<file path="config.mk">
export PLATFORM = asap7
export DESIGN_NAME = piso_bit_serializer
export DESIGN_NICKNAME = d
export VERILOG_FILES = /design/src/rtl/piso_bit_serializer.sv
export SDC_FILE = /design/constraint.sdc
export NUM_CORES = 1
export LEC_CHECK = 0
export BUFFER_PORTS_ARGS = -buffer_cell BUFx2_ASAP7_75t_R
export CAP_MARGIN = 15
export CELL_PAD_IN_SITES_DETAIL_PLACEMENT = 1
export CELL_PAD_IN_SITES_GLOBAL_PLACEMENT = 2
export CORE_AREA = 1.5 1.5 8.4 8.6
export CORNER = BC
export CTS_BUF_LIST = BUFx8_ASAP7_75t_R
export DETAILED_ROUTE_END_ITERATION = 10
export DIE_AREA = 0 0 9.9 10.1
export PLACE_DENSITY_LB_ADDON = 0.08
export RECOVER_POWER = 25
export REMOVE_ABC_BUFFERS = 1
export SYNTH_ARGS = -nofsm -noshare
export SYNTH_HDL_FRONTEND = slang
export SYNTH_SLANG_ARGS = --single-unit
</file>
<file path="constraint.sdc">
# times in ps, capacitances in fF
create_clock -name clk -period 282 [get_ports clk]
set_input_delay 14.1 -clock clk [delete_from_list [all_inputs] [get_ports clk]]
set_output_delay 14.1 -clock clk [all_outputs]
set_load 1 [all_outputs]
</file>
<file path="src/rtl/piso_bit_serializer.sv">
// Parallel-in/serial-out bit serializer with a one-word holding buffer so that
// consecutive words stream out with no idle bit between them.
module piso_bit_serializer #(
    parameter int unsigned WIDTH     = 8,
    parameter bit          MSB_FIRST = 1'b1,
    parameter bit          IDLE_BIT  = 1'b0
) (
    input  logic             clk,
    input  logic             reset,
    input  logic [WIDTH-1:0] data_in,
    input  logic             data_valid,
    output logic             data_ready,
    input  logic             bit_en,
    output logic             dout,
    output logic             dout_valid,
    output logic             word_last,
    output logic             busy
);

    localparam int unsigned CntW = (WIDTH > 2) ? $clog2(WIDTH) : 1;
    localparam logic [CntW-1:0] CntMax = CntW'(WIDTH - 1);

    typedef enum logic {StIdle, StShift} state_e;

    state_e           state_q, state_d;
    logic [WIDTH-1:0] sreg_q, sreg_d;
    logic [WIDTH-1:0] hold_q, hold_d;
    logic             hold_full_q, hold_full_d;
    logic [CntW-1:0]  cnt_q, cnt_d;
    logic             accept;
    logic [WIDTH-1:0] sreg_shifted;

    assign data_ready = !hold_full_q;
    assign accept     = data_valid && data_ready;

    // Shift toward whichever end drives dout.
    assign sreg_shifted = MSB_FIRST ? {sreg_q[WIDTH-2:0], 1'b0} : {1'b0, sreg_q[WIDTH-1:1]};

    always_comb begin
        state_d     = state_q;
        sreg_d      = sreg_q;
        hold_d      = hold_q;
        hold_full_d = hold_full_q;
        cnt_d       = cnt_q;
        unique case (state_q)
            StIdle: begin
                if (accept) begin
                    sreg_d  = data_in;
                    cnt_d   = '0;
                    state_d = StShift;
                end
            end
            StShift: begin
                if (bit_en && (cnt_q == CntMax)) begin
                    cnt_d = '0;
                    if (hold_full_q) begin
                        sreg_d      = hold_q;
                        hold_full_d = 1'b0;
                    end else if (accept) begin
                        // Zero-gap bypass: nothing buffered, so the new word goes straight in.
                        sreg_d = data_in;
                    end else begin
                        state_d = StIdle;
                    end
                end else begin
                    if (bit_en) begin
                        sreg_d = sreg_shifted;
                        cnt_d  = cnt_q + CntW'(1);
                    end
                    if (accept) begin
                        hold_d      = data_in;
                        hold_full_d = 1'b1;
                    end
                end
            end
            default: state_d = StIdle;
        endcase
    end

    always_ff @(posedge clk) begin
        if (reset) begin
            state_q     <= StIdle;
            sreg_q      <= '0;
            hold_q      <= '0;
            hold_full_q <= 1'b0;
            cnt_q       <= '0;
        end else begin
            state_q     <= state_d;
            sreg_q      <= sreg_d;
            hold_q      <= hold_d;
            hold_full_q <= hold_full_d;
            cnt_q       <= cnt_d;
        end
    end

    always_comb begin
        dout = IDLE_BIT;
        if (state_q == StShift) begin
            dout = MSB_FIRST ? sreg_q[WIDTH-1] : sreg_q[0];
        end
    end

    assign dout_valid = (state_q == StShift) && bit_en;
    assign word_last  = dout_valid && (cnt_q == CntMax);
    assign busy       = (state_q == StShift) || hold_full_q;

endmodule

</file>
# Word level (Yosys, flattened, before mapping)
# Index checks and enable logic that the tools add are counted.
op_classes:
  addsub: 1
  n_mul: 0
  div_mod_pow: 0
  order_cmp: 0
  eq_ne: 3
  shift: 0
  mux: 16
  n_bitwise: 2
  reduce_logical: 10
ops:
  columns: ["operator", "count"]
  rows:
  - ["8-bit two-way mux", 4]
  - ["8-bit one-hot mux with 2 select lines", 1]
  - ["3-bit two-way mux", 3]
  - ["1-bit two-way mux", 6]
  - ["3-bit one-hot mux with 2 select lines", 1]
  - ["1-bit logical AND", 4]
  - ["2-bit AND reduction", 2]
  - ["3-bit by 1-bit adder with 3-bit output, second input constant", 1]
  - ["3-bit equality test, second input constant", 1]
  - ["3-bit by 2-bit != test with 1-bit output, second input constant", 1]
  - ["3-bit AND reduction", 1]
  - ["2-bit != test, second input constant", 1]
  - ["1-bit inverter", 2]
  - ["1-bit one-hot mux with 2 select lines", 1]
  - ["2-bit nonzero test", 1]
  - ["1-bit logical NOT", 1]
  - ["1-bit logical OR", 1]
word_totals:
  register_bits: 21
  latchBits: 0
  ram_bits: 0
  romBits: 0
  inputBits: 12
  output_inout_bits: 5
  mem_count: 0

# Depth between registers and ports, before layout
# Gate-level depths: netlist of run 1.
logic_depth:
  word_depth: 6
  depth_mapped: 7

# Worst setup path after synthesis of run 1
# OpenSTA, ideal clock, no wires.
synth_path:
  path_kind: "flip-flop to flip-flop"
  start: "register cnt_q[1]"
  end: "register hold_q[6]"
  setup_time_ps: 15.2
  t_arrival_ps: 148.6
  t_required_ps: 266.8
  path_slack_ps: 118.2
  path_stages_with_launch: 8
  path_buffers: 2
  synth_period_minus_slack_ps: 163.8
  cell_sequence: "DFFHQNx1 > OR3x2 > NOR2x1 > OR3x1 > BUFx6f > BUFx12f > NAND2x2 > OA211x2"
synth_between:
  elab_chain_cells: 4
synth_lines:
  columns: ["element", "line", "text"]
  rows:
  - ["from (decl)", "29", "logic [CntW-1:0] cnt_q, cnt_d;"]
  - ["from (signal assigned)", "92", "cnt_q <= cnt_d;"]
  - ["3-bit equality test", "54", "if (bit_en && (cnt_q == CntMax)) begin"]
  - ["1-bit logical AND", "54", null]
  - ["1-bit inverter (no line)", null, null]
  - ["3-bit AND reduction (no line)", null, null]
  - ["to (signal assigned)", "90", "hold_q <= hold_d;"]
  - ["to (decl)", "27", "logic [WIDTH-1:0] hold_q, hold_d;"]
# No other way between the ends.
# A chain may end at the register's enable or synchronous reset.

# Worst setup path after layout of run 1
layout_path:
  start: "register cnt_q[0]"
  end: "register hold_q[5]"
# The elaborated chain is that of the path after synthesis.

==> results of run 1 <==
[tightest hold or removal path, stage by stage]
cell,delay [ps]
BUFx2,10
BUFx2,16
AOI21x1,7
[power by group]
| part | total (mW) | internal, mW | switching (mW) |
|---|---|---|---|
| Sequential | 0.135 | 0.124 | 0.0115 |
| Clock | 0.0920 | 0.0506 | 0.0414 |
| Combinational | 0.0624 | 0.0322 | 0.0302 |
| Total | 0.290 | 0.207 | 0.0831 |
[registers in the layout, summed over array words and instances (netlist names)]
register / flops
cnt_q: 3
hold_full_q: 1
hold_q: 8
sreg_q: 8
state_q: 1
[area by class of cell]
class                           instances  share of cell area, %
Inverter                               10                   2.23
Clock inverter                          1                  0.405
Timing Repair Buffer                   19                   6.41
Multi-Input combinational cell        117                   53.5
Sequential cell                        21                   28.3
Clock buffer                            3                   2.43
Tap cell                               50                   6.74
[routing by layer]
layer / vias up / GRT usage, %
M7: - / 0
M6: 0 / 0
M5: 0 / 1.91
M4: 11 / 1.69
M3: 57 / 10.5
M2: 789 / 11.4
M1: 581 / -
[cell usage in the layout (no fill, tap or decap), types with 2 or more instances in the layout]
cell type  Yosys  layout
OR3x1         10      11
AND3x1         5       5
DFFHQNx1      21      21
OA211x2       16      16
AND2x2         3       3
OA21x2         3       3
BUFx2          5      19
AOI21x1        2       2
NAND2x1       29      29
OR2x2          7       7
AO21x1         4       4
BUFx8          0       3
NAND2x2        3       3
AO32x1        15      15
NOR2x1        17      17
INVx1          7       8
[through the flow]
step	hold WS (ps)	setup WS (ps)	utilization, %
after floorplan	8.83	51.0	-
after global placement	26.9	69.2	45.4
after detailed placement	26.8	68.4	45.4
after CTS	0.596	72.4	46.8
after global routing	0.644	42.1	46.7
final	1.12	50.7	46.7
[timing repair]
| item | in CTS | in global routing |
|---|---|---|
| endpoints found under the hold margin | 3 | 0 |
| setup endpoints to repair | 0 | 0 |
| hold buffers | 1 | 0 |
[cells by family (layout without fill, tap and decap cells)]
family                 after synthesis  in the layout
flip-flops                          21             21
buffers and inverters               20             33
AND/OR/NAND/NOR                     77             77
AO/OA/AOI/OAI                       40             40
[worst paths after layout]
| path | startpoint | endpoint | slack, ps | cells past startpoint |
|---|---|---|---|---|
| hold reg to reg | cnt_q[1]$_SDFFE_PP0P_ | cnt_q[1]$_SDFFE_PP0P_ | 54 | 2 |
| hold / removal | reset | state_q$_SDFF_PP0_ | 1 | 3 |
| setup / recovery | cnt_q[0]$_SDFFE_PP0P_ | hold_q[5]$_SDFFE_PP0P_ | 51 | 5 |
| setup reg to reg | cnt_q[0]$_SDFFE_PP0P_ | hold_q[5]$_SDFFE_PP0P_ | 51 | 5 |
==> results.toml, run 1 <==
[logic_synthesis]
yosysMostFrequentCell = "NAND2x1"
syn_area_per_cell_um2 = 0.122
ys_seq_elements = 21
synthCells = 158
synthAdderAreaFrac_pct = 0
syn-cell-area_um2 = 19.3
ys_types = 23
yosysWarnings = 1
synth_xor_xnor_area_share_pct = 0
async_flop_share_pct = 0
synth.area.top_cells = "DFFHQNx1, NAND2x1, OA211x2, AO32x1, NOR2x1"
synth-compound-area-share_pct = 23.4
synth_comb_area_leader = "simple AND/OR/NAND/NOR gates"
synth_top_area_share_pct = 31.7
synth_common_cells = "NAND2x1, DFFHQNx1, NOR2x1, OA211x2, AO32x1"
synthSimpleGateAreaFrac_pct = 36.7
yosysTopAreaCell = "DFFHQNx1"
synth-seq-area-share_pct = 31.7
synth_flop_cell = "DFFHQNx1"

[final_layout]
diodes = 0
nNetsFinal = 184
layout-drive-gt1-share_pct = 34.5
fill_cells = 336
multiInputGateArea_um2 = 11.6
stdcell_count = 221
seq_area_um2 = 6.12
final_area_um2 = 21.6
area_growth_pct = 12.1

[global_route]
first_global_vias = 1386
grt_max_degree = 21
grt.total_usage_pct = 5.25
grt_first_pass_wirelength_um = 672
grt.overflow.total = 0

[drt]
viasPerCell = 6.51
top_layer = "M5"
wl_per_cell_um = 1.85
wl_m3_um = 198
drtIter0Drc = 24
routed-wl-m4_um = 25
drtPass1Iterations = 4
totalWireLength_um = 408
drc_errors = 0
wl_m2_um = 168
ant_nets = 0
vias = 1438

[timing]
min_period_ps = 231
slew_headroom_pct = 65.3
rsz0062_at_grt = "no"
finalCritPeriodShare_pct = 82.0
fmax_mhz = 4320
finalMaxSlewViolations = 0
skew_ps = 1.01
worst_pin_slew_ps = 111
finalSetupViolCount = 0
tns_ps = 0
final-hold-violation-count = 0

[die]
initial_core_util_pct = 41.7
rows = 25
core-area_um2 = 46.3
io_pins = 17
die_height_um = 10.1
fp.dieW_um = 9.90
dieArea_um2 = 100

[placed_design]
numPortBuffers = 16
dp_hpwl_um = 288
placedCellCount = 216
dpl_cell_area_um2 = 21.0
globalplace.congestion = 0.510

[critical_path]
critPathRequiredTime_ps = 309
critPathSlowestCell = "OR3x1"
endpoint_kind = "register"
worst-path-max-fanout = 17
path_cells = "OR3x1 -> NOR2x1 -> OR3x1 -> NAND2x1 -> OA211x2"
worstSetupPathType = "reg2reg"
crit_buf_inv = 0
critPathMaxStageDelay_ps = 63
path_delay_family = "simple AND/OR/NAND/NOR gates"
cpMostUsedCell = "OR3x1"
crit_path_start_kind = "register"
cp_data_arrival_time_ps = 259

[clock_network]
cts_tree = "done"
cts-buffers-inserted = 3
clkSinkCount = 21
cts.clk_slew.worst_paths_ps = 13
cts_resized = 0
root_buffer = "BUFx8"
postCtsSetupRepairBufs = 0
h-tree-depth = 1
clkLatencyLatePin_ps = 34
cts_buffer_depth = 2

[pwr]
power_leakage_nw = 12.7
p_per_area_nw_per_um2 = 13400
vdd.ir_drop.worst_uv = 2760
finalPower_mw = 0.290

[outcome]
status = "completed"

[worst_hold_path]
hold_class = "in2reg"

[run]
max_cap_violations = 0
(Power assumes the default switching activity.)
==> inputs of run 2 (changes only) <==
- CORE_AREA: 1.5 1.5 8.4 8.6 -> 1.5 1.5 9.1 9.3
- DIE_AREA: 0 0 9.9 10.1 -> 0 0 10.6 10.8
- clock period: 282 -> 189 ps (I/O delays scaled with it)
==> results.toml, run 2 (synthesis gave the netlist of run 1 again) <==
[critical_path]
crit_buf_inv = 1
worst-path-max-fanout = 8
worstSetupPathType = "reg2reg"
endpoint_kind = "register"
critPathRequiredTime_ps = 216
critPathSlowestCell = "DFFHQNx1"
cp_data_arrival_time_ps = 198
cpMostUsedCell = "OR3x1"
r2r_slack_ps = 18
path_delay_family = "simple AND/OR/NAND/NOR gates"
crit_path_start_kind = "register"
path_cells = "OR3x1 -> NOR2x1 -> OR3x1 -> BUFx3 -> NAND2x1 -> OA211x2"
critPathMaxStageDelay_ps = 45

[clock_network]
cts_buffer_depth = 2
h-tree-depth = 1
cts_resized = 0
clkSinkCount = 21
clkLatencyLatePin_ps = 34
cts-buffers-inserted = 3
cts.clk_slew.worst_paths_ps = 12
cts_tree = "done"
root_buffer = "BUFx8"

[die]
core-area_um2 = 57.2
io_pins = 17
rows = 28
die_height_um = 10.8
initial_core_util_pct = 33.7
fp.dieW_um = 10.6
dieArea_um2 = 114

[placed_design]
numPortBuffers = 16
pre_cts_slack_ps = 20.2
dpl_cell_area_um2 = 21.9
dp_hpwl_um = 327
globalplace.congestion = 0.516
placedCellCount = 230

[drt]
viasPerCell = 6.44
wl_per_cell_um = 1.89
ant_nets = 0
vias = 1577
drtIter0Drc = 35
drtPass1Iterations = 2
totalWireLength_um = 462
drc_errors = 0

[timing]
min_period_ps = 171
fmax_mhz = 5860
setup_slack_ps = 18.5
slew_headroom_pct = 84.5
tns_ps = 0
finalMaxSlewViolations = 0
finalCritPeriodShare_pct = 90.2
rsz0062_at_grt = "no"
worst_pin_slew_ps = 49.5
finalSetupViolCount = 0
skew_ps = 1.38
final-hold-violation-count = 0

[pwr]
power_leakage_nw = 14.0
p_per_area_nw_per_um2 = 18700
finalPower_mw = 0.435
vdd.ir_drop.worst_uv = 3840

[final_layout]
stdcell_count = 245
area_growth_pct = 20.2
nNetsFinal = 202
final_cell_mix = "BUFx2, NAND2x1, DFFHQNx1"
layout-drive-gt1-share_pct = 40.7
top_regs = "hold_q (8), sreg_q (8), cnt_q (3)"
diodes = 0
final_area_um2 = 23.2
final_common_cell = "BUFx2"
fill_cells = 386

[global_route]
grt.total_usage_pct = 5.10
grt_first_pass_wirelength_um = 739
grt.overflow.total = 0
first_global_vias = 1540
grt_max_degree = 19

[worst_hold_path]
hold_class = "in2reg"

[run]
max_cap_violations = 0

[outcome]
status = "completed"
## run 2: cell count changes in the layout (fill, tap and decap cells not counted), sizes merged
cell  previous run  this run
BUF             22        40
## run 2: through the flow
stage	hold WS [ps]	util (%)
global route	7.85	40.6
global placement	21.9	38.3
CTS	7.64	40.7
finish	8.81	40.6
detailed placement	21.9	38.3
floorplan	4.18	-
## run 2: worst min-delay path, delay by kind of cell
kind | cells | cell delay, ps
buffers and inverters | 2 | 23
AO/OA/AOI/OAI | 1 | 21
## run 2: area by class of cell
class                   instances  area, um2  share of cell area, %
clock buffers                   3      0.525                   2.26
clock inverters                 1     0.0437                  0.189
inverters                      10      0.496                   2.14
multi-input cells             117       11.6                   49.9
flip-flops and latches         21       6.12                   26.4
well taps                      56       1.63                   7.04
repair buffers                 37       2.80                   12.1
## run 2: power breakdown
part           switching [mW]  internal (mW)  total (mW)
combinational          0.0494         0.0543       0.104
sequential             0.0156          0.185       0.201
clock                  0.0567         0.0734       0.130
total                   0.122          0.313       0.435
## run 2: routing by layer
| metal | part of all wire (%) | GRT usage (%) | vias up | routed length (um) |
|---|---|---|---|---|
| M4 | 6.5 | 1.38 | 13 | 30 |
| M3 | 45 | 9.74 | 67 | 210 |
| M5 | 3.2 | 1.61 | 0 | 15 |
| M7 | 0 | 0 | - | 0 |
| M1 | - | - | 617 | - |
| M6 | 0 | 0 | 0 | 0 |
| M2 | 44 | 12.0 | 880 | 205 |
## run 2: timing repair
action / CTS / global route
hold buffers: 11 / 0
setup buffers: 0 / 0
endpoints found under the hold margin: 11 / 0
## run 2: final timing paths
kind                     startpoint                      to  cells after the start
min reg2reg  sreg_q[0]$_SDFFE_PP0P_  sreg_q[1]$_SDFFE_PP0P_                      2
min                      data_in[0]  hold_q[0]$_SDFFE_PP0P_                      3
max reg2reg   cnt_q[1]$_SDFFE_PP0P_  hold_q[5]$_SDFFE_PP0P_                      6
max           cnt_q[1]$_SDFFE_PP0P_  hold_q[5]$_SDFFE_PP0P_                      6
==> inputs of run 3 (changes only) <==
- CORE_AREA: 1.5 1.5 9.1 9.3 -> 2.5 2.5 9.4 9.6
- DIE_AREA: 0 0 10.6 10.8 -> 0 0 11.9 12.1
- clock period: 189 -> 220 ps (I/O delays scaled with it)
==> results.toml, run 3 (synthesis gave the netlist of run 1 again) <==
[outcome]
status = "completed"

[timing]
finalMaxSlewViolations = 0
worst_pin_slew_ps = 65.5
slew_headroom_pct = 79.5
finalCritPeriodShare_pct = 84.2
final-hold-violation-count = 0
rsz0062_at_grt = "no"
finalSetupViolCount = 0
skew_ps = 0.997
min_period_ps = 185
fmax_mhz = 5400

[die]
io_pins = 17
die_height_um = 12.1
core-area_um2 = 46.3
fp.dieW_um = 11.9
initial_core_util_pct = 41.7
rows = 25
dieArea_um2 = 144

[critical_path]
worst-path-max-fanout = 7
critPathMaxStageDelay_ps = 44
endpoint_kind = "output port"
critPathSlowestCell = "DFFHQNx1"
crit_path_start_kind = "register"
cp_data_arrival_time_ps = 174
critPathRequiredTime_ps = 209
r2r_slack_ps = 40
worstSetupPathType = "reg2out"
path_cells = "OR3x1 -> BUFx3 -> NOR2x2 -> BUFx2"

[worst_hold_path]
hold_class = "in2reg"

[drt]
vias = 1576
drtPass1Iterations = 2
viasPerCell = 6.68
totalWireLength_um = 452
ant_nets = 0
drc_errors = 0
drtIter0Drc = 51
wl_per_cell_um = 1.92

[run]
max_cap_violations = 0

[clock_network]
postCtsSetupRepairBufs = 0
h-tree-depth = 1
cts_buffer_depth = 2
cts.clk_slew.worst_paths_ps = 12
cts_tree = "done"
cts-buffers-inserted = 3
root_buffer = "BUFx8"
clkSinkCount = 21
clkLatencyLatePin_ps = 34

[placed_design]
placedCellCount = 222
dp_hpwl_um = 336
numPortBuffers = 16
globalplace.congestion = 0.551

[global_route]
grt.total_usage_pct = 3.84
first_global_vias = 1518
grt.overflow.total = 0
grt_first_pass_wirelength_um = 717
grt_max_degree = 19

[final_layout]
layout-drive-gt1-share_pct = 40.3
fill_cells = 347
nNetsFinal = 199
area_growth_pct = 17.7
top_regs = "hold_q (8), sreg_q (8), cnt_q (3)"
final_cell_mix = "NAND2x1, BUFx2, DFFHQNx1"
diodes = 0
multiInputGateArea_um2 = 11.5
final_common_cell = "NAND2x1"
seq_area_um2 = 6.12
stdcell_count = 236
utilization_pct = 49.0

[pwr]
switching_share_pct = 28.5
vdd.ir_drop.worst_uv = 4630
p_comb_share_pct = 23.2
clockPowerShare_pct = 30.7
p_int_mw = 0.268
p_seq_share_pct = 46.1
power_leakage_nw = 13.5
power_switching_mw = 0.107
p_per_area_nw_per_um2 = 16500
-- run 3: cell types whose count changed in the layout (fill, tap and decap cells not counted) --
cell	previous run	this run
INVx1	8	7
BUFx2	30	28
INVx2	2	3
OR2x2	7	8
BUFx3	7	6
OR2x6	1	0
-- run 3: layer usage --
layer,vias up,GRT usage (%),wire [um],part of all wire [%]
M1,611,-,-,-
M2,877,7.94,182,40
M3,68,8.16,228,50
M4,20,1.61,30,6.6
M5,0,0.697,11,2.4
M6,0,0,0,0
M7,-,0,0,0
-- run 3: final timing paths --
| check | startpoint | to | depth (start not counted) |
|---|---|---|---|
| hold / removal | data_valid | state_q$_SDFF_PP0_ | 3 |
| setup reg to reg | cnt_q[1]$_SDFFE_PP0P_ | hold_q[0]$_SDFFE_PP0P_ | 6 |
| hold reg to reg | sreg_q[0]$_SDFFE_PP0P_ | sreg_q[1]$_SDFFE_PP0P_ | 2 |
| setup / recovery | cnt_q[1]$_SDFFE_PP0P_ | word_last | 4 |
-- run 3: layout make-up --
class	count	share of cell area (%)
multi-input cells	117	50.5
flip-flops and latches	21	27.0
repair buffers	34	11.3
well taps	50	6.42
clock buffers	3	2.31
inverters	10	2.18
clock inverters	1	0.257
-- run 3: worst max-delay path: cells and delay by family (launching register included) --
kind                   cells  cell delay, ps
buffers and inverters      2              42
DFF                        1              44
and+or+nand+nor            2              50
-- run 3: power by group through the flow --
stage	clock, mW	sequential (mW)	combinational [mW]
after floorplan	0	0.181	0.0589
after CTS	0.117	0.173	0.0880
after global placement	0	0.178	0.0825
after detailed placement	0	0.178	0.0838
after global routing	0.120	0.174	0.0913
final	0.115	0.173	0.0871
-- run 3: what timing repair did --
action / 4_1_cts / 5_1_grt
resized for setup: 0 / 0
hold endpoints to repair: 11 / 0
hold buffers: 10 / 0
-- run 3: stage by stage --
stage	hold WS (ps)	power, mW	setup slack, ps	instance area (um2)	TNS (ps)
floorplan	5.73	0.240	-11.0	18.2	-93.1
global placement	23.4	0.260	49.0	21.5	0
detailed placement	23.6	0.262	44.1	21.5	0
CTS	4.62	0.378	41.0	22.8	0
global route	6.36	0.385	30.1	22.7	0
finish	4.76	0.376	34.8	22.7	0
